**config.mk**
```make
export PLATFORM = ihp-sg13g2
export DESIGN_NAME = inv_cordic
export DESIGN_NICKNAME = d
export VERILOG_FILES = /design/src/rtl/inv_cordic.sv
export SDC_FILE = /design/constraint.sdc
export NUM_CORES = 1
export LEC_CHECK = 0
export BUFFER_PORTS_ARGS = -buffer_cell sg13g2_buf_2
export CELL_PAD_IN_SITES_DETAIL_PLACEMENT = 1
export CELL_PAD_IN_SITES_GLOBAL_PLACEMENT = 2
export CORE_UTILIZATION = 43
export DETAILED_ROUTE_END_ITERATION = 10
export PLACE_DENSITY_LB_ADDON = 0.15
export SLEW_MARGIN = 25
export SYNTH_ARGS = -nofsm -noshare
export SYNTH_HDL_FRONTEND = slang
export SYNTH_SLANG_ARGS = --single-unit
```
**constraint.sdc**
```tcl
create_clock -name clk -period 6.4 [get_ports clk]
set_clock_uncertainty 0.15 [all_clocks]
set_input_delay 0.96 -clock clk [delete_from_list [all_inputs] [get_ports clk]]
set_output_delay 0.96 -clock clk [all_outputs]
set_load 0.05 [all_outputs]
```
**src/rtl/inv_cordic.sv**
```systemverilog
// Rotation-mode CORDIC: turns one {magnitude, phase} bin into a saturated
// {real, imag} word, one bin per 9 cycles with a one-cycle output strobe.
module inv_cordic #(
  parameter int ITER      = 8,
  parameter int LEN_SCALE = 39
) (
  input  logic        clk,
  input  logic        rst,
  input  logic        polar_valid,
  output logic        polar_ready,
  input  logic [31:0] polar_data,
  input  logic [4:0]  polar_freq,
  input  logic        polar_last,
  output logic        ifft_valid,
  output logic [31:0] ifft_data,
  output logic [4:0]  ifft_freq,
  output logic        ifft_last
);

  localparam int KW = $clog2(ITER);

  typedef enum logic {IDLE, ROTATE} state_t;

  state_t                state_q, state_d;
  logic [KW-1:0]         k_q, k_d;
  logic signed [17:0]    x_q, x_d, y_q, y_d;
  logic signed [15:0]    z_q, z_d;
  logic [4:0]            freq_q, freq_d;
  logic                  last_q, last_d;
  logic                  ifft_valid_q, ifft_valid_d;
  logic [31:0]           ifft_data_q, ifft_data_d;
  logic [4:0]            ifft_freq_q, ifft_freq_d;
  logic                  ifft_last_q, ifft_last_d;

  logic [21:0]           prod;
  logic signed [17:0]    m_s;
  logic signed [16:0]    p_raw, p_wrap, z_fold;
  logic signed [17:0]    x0;
  logic signed [17:0]    x_sh, y_sh, x_n, y_n;
  logic signed [15:0]    z_n;

  // Angles in 1/64 degree for atan(2^-i)
  function automatic logic signed [15:0] atan_lut(input logic [KW-1:0] i);
    case (i)
      3'd0:    return 16'sd2880;
      3'd1:    return 16'sd1700;
      3'd2:    return 16'sd898;
      3'd3:    return 16'sd456;
      3'd4:    return 16'sd229;
      3'd5:    return 16'sd115;
      3'd6:    return 16'sd57;
      default: return 16'sd29;
    endcase
  endfunction

  function automatic logic [15:0] sat16(input logic signed [17:0] v);
    if (v > 18'sd32767)       return 16'h7FFF;
    else if (v < -18'sd32768) return 16'h8000;
    else                      return v[15:0];
  endfunction

  // Input conditioning: gain prescale, phase wrap to +-180 deg, fold to +-90 deg
  always_comb begin
    prod   = 22'(polar_data[31:16]) * 22'(LEN_SCALE);
    m_s    = $signed({2'b00, prod[21:6]});
    p_raw  = $signed({polar_data[15], polar_data[15:0]});
    p_wrap = p_raw;
    if (p_raw >= 17'sd11520)
      p_wrap = p_raw - 17'sd23040;
    else if (p_raw < -17'sd11520)
      p_wrap = p_raw + 17'sd23040;
    x0     = m_s;
    z_fold = p_wrap;
    if (p_wrap > 17'sd5760) begin
      x0     = -m_s;
      z_fold = p_wrap - 17'sd11520;
    end else if (p_wrap < -17'sd5760) begin
      x0     = -m_s;
      z_fold = p_wrap + 17'sd11520;
    end
  end

  always_comb begin
    x_sh = x_q >>> k_q;
    y_sh = y_q >>> k_q;
    if (!z_q[15]) begin
      x_n = x_q - y_sh;
      y_n = y_q + x_sh;
      z_n = z_q - atan_lut(k_q);
    end else begin
      x_n = x_q + y_sh;
      y_n = y_q - x_sh;
      z_n = z_q + atan_lut(k_q);
    end
  end

  always_comb begin
    state_d      = state_q;
    k_d          = k_q;
    x_d          = x_q;
    y_d          = y_q;
    z_d          = z_q;
    freq_d       = freq_q;
    last_d       = last_q;
    ifft_valid_d = 1'b0;
    ifft_data_d  = ifft_data_q;
    ifft_freq_d  = ifft_freq_q;
    ifft_last_d  = ifft_last_q;
    case (state_q)
      IDLE: begin
        if (polar_valid) begin
          x_d     = x0;
          y_d     = '0;
          z_d     = z_fold[15:0];
          k_d     = '0;
          freq_d  = polar_freq;
          last_d  = polar_last;
          state_d = ROTATE;
        end
      end
      ROTATE: begin
        x_d = x_n;
        y_d = y_n;
        z_d = z_n;
        k_d = k_q + 1'b1;
        if (k_q == KW'(ITER - 1)) begin
          state_d      = IDLE;
          ifft_valid_d = 1'b1;
          ifft_data_d  = {sat16(x_n), sat16(y_n)};
          ifft_freq_d  = freq_q;
          ifft_last_d  = last_q;
        end
      end
    endcase
  end

  always_ff @(posedge clk or posedge rst) begin
    if (rst) begin
      state_q      <= IDLE;
      k_q          <= '0;
      x_q          <= '0;
      y_q          <= '0;
      z_q          <= '0;
      freq_q       <= '0;
      last_q       <= 1'b0;
      ifft_valid_q <= 1'b0;
      ifft_data_q  <= '0;
      ifft_freq_q  <= '0;
      ifft_last_q  <= 1'b0;
    end else begin
      state_q      <= state_d;
      k_q          <= k_d;
      x_q          <= x_d;
      y_q          <= y_d;
      z_q          <= z_d;
      freq_q       <= freq_d;
      last_q       <= last_d;
      ifft_valid_q <= ifft_valid_d;
      ifft_data_q  <= ifft_data_d;
      ifft_freq_q  <= ifft_freq_d;
      ifft_last_q  <= ifft_last_d;
    end
  end

  assign polar_ready = (state_q == IDLE);
  assign ifft_valid  = ifft_valid_q;
  assign ifft_data   = ifft_data_q;
  assign ifft_freq   = ifft_freq_q;
  assign ifft_last   = ifft_last_q;

endmodule

```
==> impl_metrics.ini <==
[cells_and_area]
n_antenna_cell = 0
drive_gt1_share_pct = 6.287
layout.nets = 1893
fillerInstances = 3903
area_delta_synth_final_pct = 1.500

[route]
vias_per_cell = 6.494
finalWirelength_um = 51100
remaining_drc_errors = 0
post_drt_wl_per_cell_um = 27.46
drtPass1Iterations = 4
ant_nets = 0
route.vias.total = 12085
drt-initial-drc-count = 615

[global_route]
antenna_found_initial = 0
grt_use_total_pct = 9.400
grt-ovfl-total = 0
grt_max_degree = 17
grt_pass1_vias = 12819
grt_pass1_wl_um = 82460

[die]
start_util_pct = 44.04
fp.coreArea_um2 = 52470
n_tap_cell = 0
die_h_um = 266.8
dieArea_um2 = 71190
boundaryPins = 81
std_cell_rows = 60
dieWidth_um = 266.8

[synthesis]
synth-seq-cells = 101
synth_nets = 1889
avgSynthCellArea_um2 = 12.50
yosysTopAreaCellShare_pct = 21.42
synth_area_leaders = dfrbpq_1, xnor2_1, mux2_1
yosysTopAreaCell = dfrbpq_1
synth_area_um2 = 23110
yosysUniqueCellTypes = 37
synth_cells = 1848
ys.flop_type = dfrbpq_1
yosysSeqAreaShare_pct = 21.42
synth_warnings = 1

[clock_tree]
tritoncts = done
cts_sinks = 101
cts_hold_buffers = 0
clk_latency_ns = 0.30
path_clk_slew_ns = 0.03
cts_setup_buffers = 0
cts_buffers = 17
cts_max_path_buffers = 2
post_cts_resized = 0
cts_root_buffer = buf_8
htreeDepth = 4

[run_status]
violations = max-fanout violations
status = complete, but fails checks

[setup_path]
arrival_ns = 4.92
cp_slowest_cell = buf_1
crit_path_frequent_cell = buf_1
slowest_delay_ns = 0.30
cp-start-kind = flop
path_cells = buf_1, buf_1, buf_1, buf_1, mux2_1, mux2_1, or3_1, a22oi_1, buf_1, or3_1, and3_1, a221oi_1, or2_1, nor4_1, or4_1, a21oi_1, nor4_2, a21oi_1, mux2_1, nand4_1, a21o_1, buf_1, a22oi_1, nand2_1
critical_path.top_delay_family = simple AND/OR/NAND/NOR gates
critPathRequiredTime_ns = 6.43
cp_num_buf_inv = 6
end_kind = flop
crit_path_max_fanout = 8
critPathKind = reg -> reg

[sta]
period_minus_slack_ns = 4.885
fin_tns_setup_ns = 0
final-hold-violation-count = 0
max_freq_ghz = 0.2047
slew_headroom_pct = 72.08
rsz0062_at_grt = false
worst_pin_slew_ns = 0.7001
drv_fanout = 1
setup_viol = 0
fin_crit_sh_pct = 76.32
slew_viol_final = 0

[placement]
dp_hpwl_um = 41700
io_buffers = 80
gp_congestion = 0.4709

[flow_run]
maxCapViolCount = 0

[worst_hold_path]
hold_path.class = reg -> reg
path summary, 6_finish.rpt:
path	start	end	slack, ns	depth (start not counted)
hold / removal	freq_q[0]	ifft_freq[0]	0.17	1
max in group asynchronous	rst	ifft_data[12]	4.20	6
hold reg to reg	freq_q[0]	ifft_freq[0]	0.17	1
setup reg to reg	k_q[1]	ifft_data[6]	1.52	24
min in group asynchronous	rst	last_q	0.81	2
setup / recovery	k_q[1]	ifft_data[6]	1.52	24
cell families after synthesis:
family	Yosys count	synth area share, %
XOR/XNOR	182	11.43
AO/OA/AOI/OAI	448	19.55
flip-flops	101	21.42
buffers and inverters	332	11.91
multiplexers	109	10.20
AND/OR/NAND/NOR	676	25.49
metrics by stage:
| step | hold slack (ns) | area (um^2) | util (%) | cells | setup WS [ns] |
|---|---|---|---|---|---|
| after CTS | 0.1680 | 23450 | 44.70 | 1861 | 1.540 |
| after global placement | 0.1534 | 22640 | 43.15 | 1833 | 1.688 |
| final | 0.1663 | 23450 | 44.70 | 1861 | 1.515 |
| after floorplan | 0.1401 | 23110 | - | 1848 | 2.708 |
| after detailed placement | 0.1621 | 22640 | 43.15 | 1833 | 1.550 |
| after global routing | 0.1811 | 23450 | 44.70 | 1861 | 1.125 |
cells in the mapped netlist, drive strengths merged, types with 53 or more instances:
master	n
a21oi	162
and2	58
buf	242
dfrbpq	101
inv	90
mux2	90
nand2	162
nand2b	53
nand3	79
nor2	145
o21ai	162
xnor2	133
metal layers:
layer	track usage, %	up-vias	wire [um]
Metal4	0.4020	0	1072
Metal5	0	-	0
Metal1	-	6331	-
Metal2	23.26	5626	27910
Metal3	14.83	128	22120
placed cells by master (no fill, tap or decap):
cell type	Yosys	final
or4_1	5	5
a221oi_1	29	29
or3_1	15	15
nor4_1	13	13
and2_1	57	57
nand4_1	15	15
or2_1	30	30
o21ai_1	162	162
buf_8	9	1
nand2b_1	52	52
nand2b_2	1	1
a21oi_2	8	8
nand3_1	79	79
xnor2_1	133	133
inv_2	3	3
buf_2	51	80
nand3b_1	9	9
buf_1	159	147
nor2_1	143	143
nand2_1	162	162
a21o_1	45	45
buf_16	3	16
dfrbpq_1	101	101
nor4_2	5	5
and3_1	15	15
xor2_1	49	49
and2_2	1	1
nor3_1	36	36
mux2_1	90	90
nor2b_1	33	33
inv_1	87	98
mux4_1	19	19
a21oi_1	154	154
and4_1	3	3
nor2_2	2	2
a22oi_1	50	50
flip-flops by register name, summed over array words and instances, names as in the netlist:
name / cells
ifft_last: 1
z_q: 16
k_q: 3
state_q: 1
ifft_valid: 1
freq_q: 5
last_q: 1
ifft_data: 32
y_q: 18
ifft_freq: 5
x_q: 18
worst reg2reg max path, stage delays in order (launching register included):
cell      delay (ns)
dfrbpq_1        0.26
buf_1           0.25
buf_1           0.28
buf_1           0.25
buf_1           0.30
mux2_1          0.24
mux2_1          0.12
or3_1           0.19
a22oi_1         0.18
buf_1           0.17
or3_1           0.12
and3_1          0.13
a221oi_1        0.06
or2_1           0.20
nor4_1          0.18
or4_1           0.22
a21oi_1         0.11
nor4_2          0.29
a21oi_1         0.21
mux2_1          0.17
nand4_1         0.10
a21o_1          0.23
buf_1           0.17
a22oi_1         0.11
nand2_1         0.06
area by class of cell:
type / count / area [um^2] / area share [%]
Multi-Input combinational cell: 1415 / 15410 / 65.70
Sequential cell: 101 / 4948 / 21.10
Timing Repair Buffer: 227 / 1793 / 7.644
Clock buffer: 17 / 749.3 / 3.195
Inverter: 90 / 495.3 / 2.112
Clock inverter: 11 / 59.88 / 0.2553
Power is not shown: default switching activity piles up to over one toggle a cycle in this logic, so the estimate is an artifact.
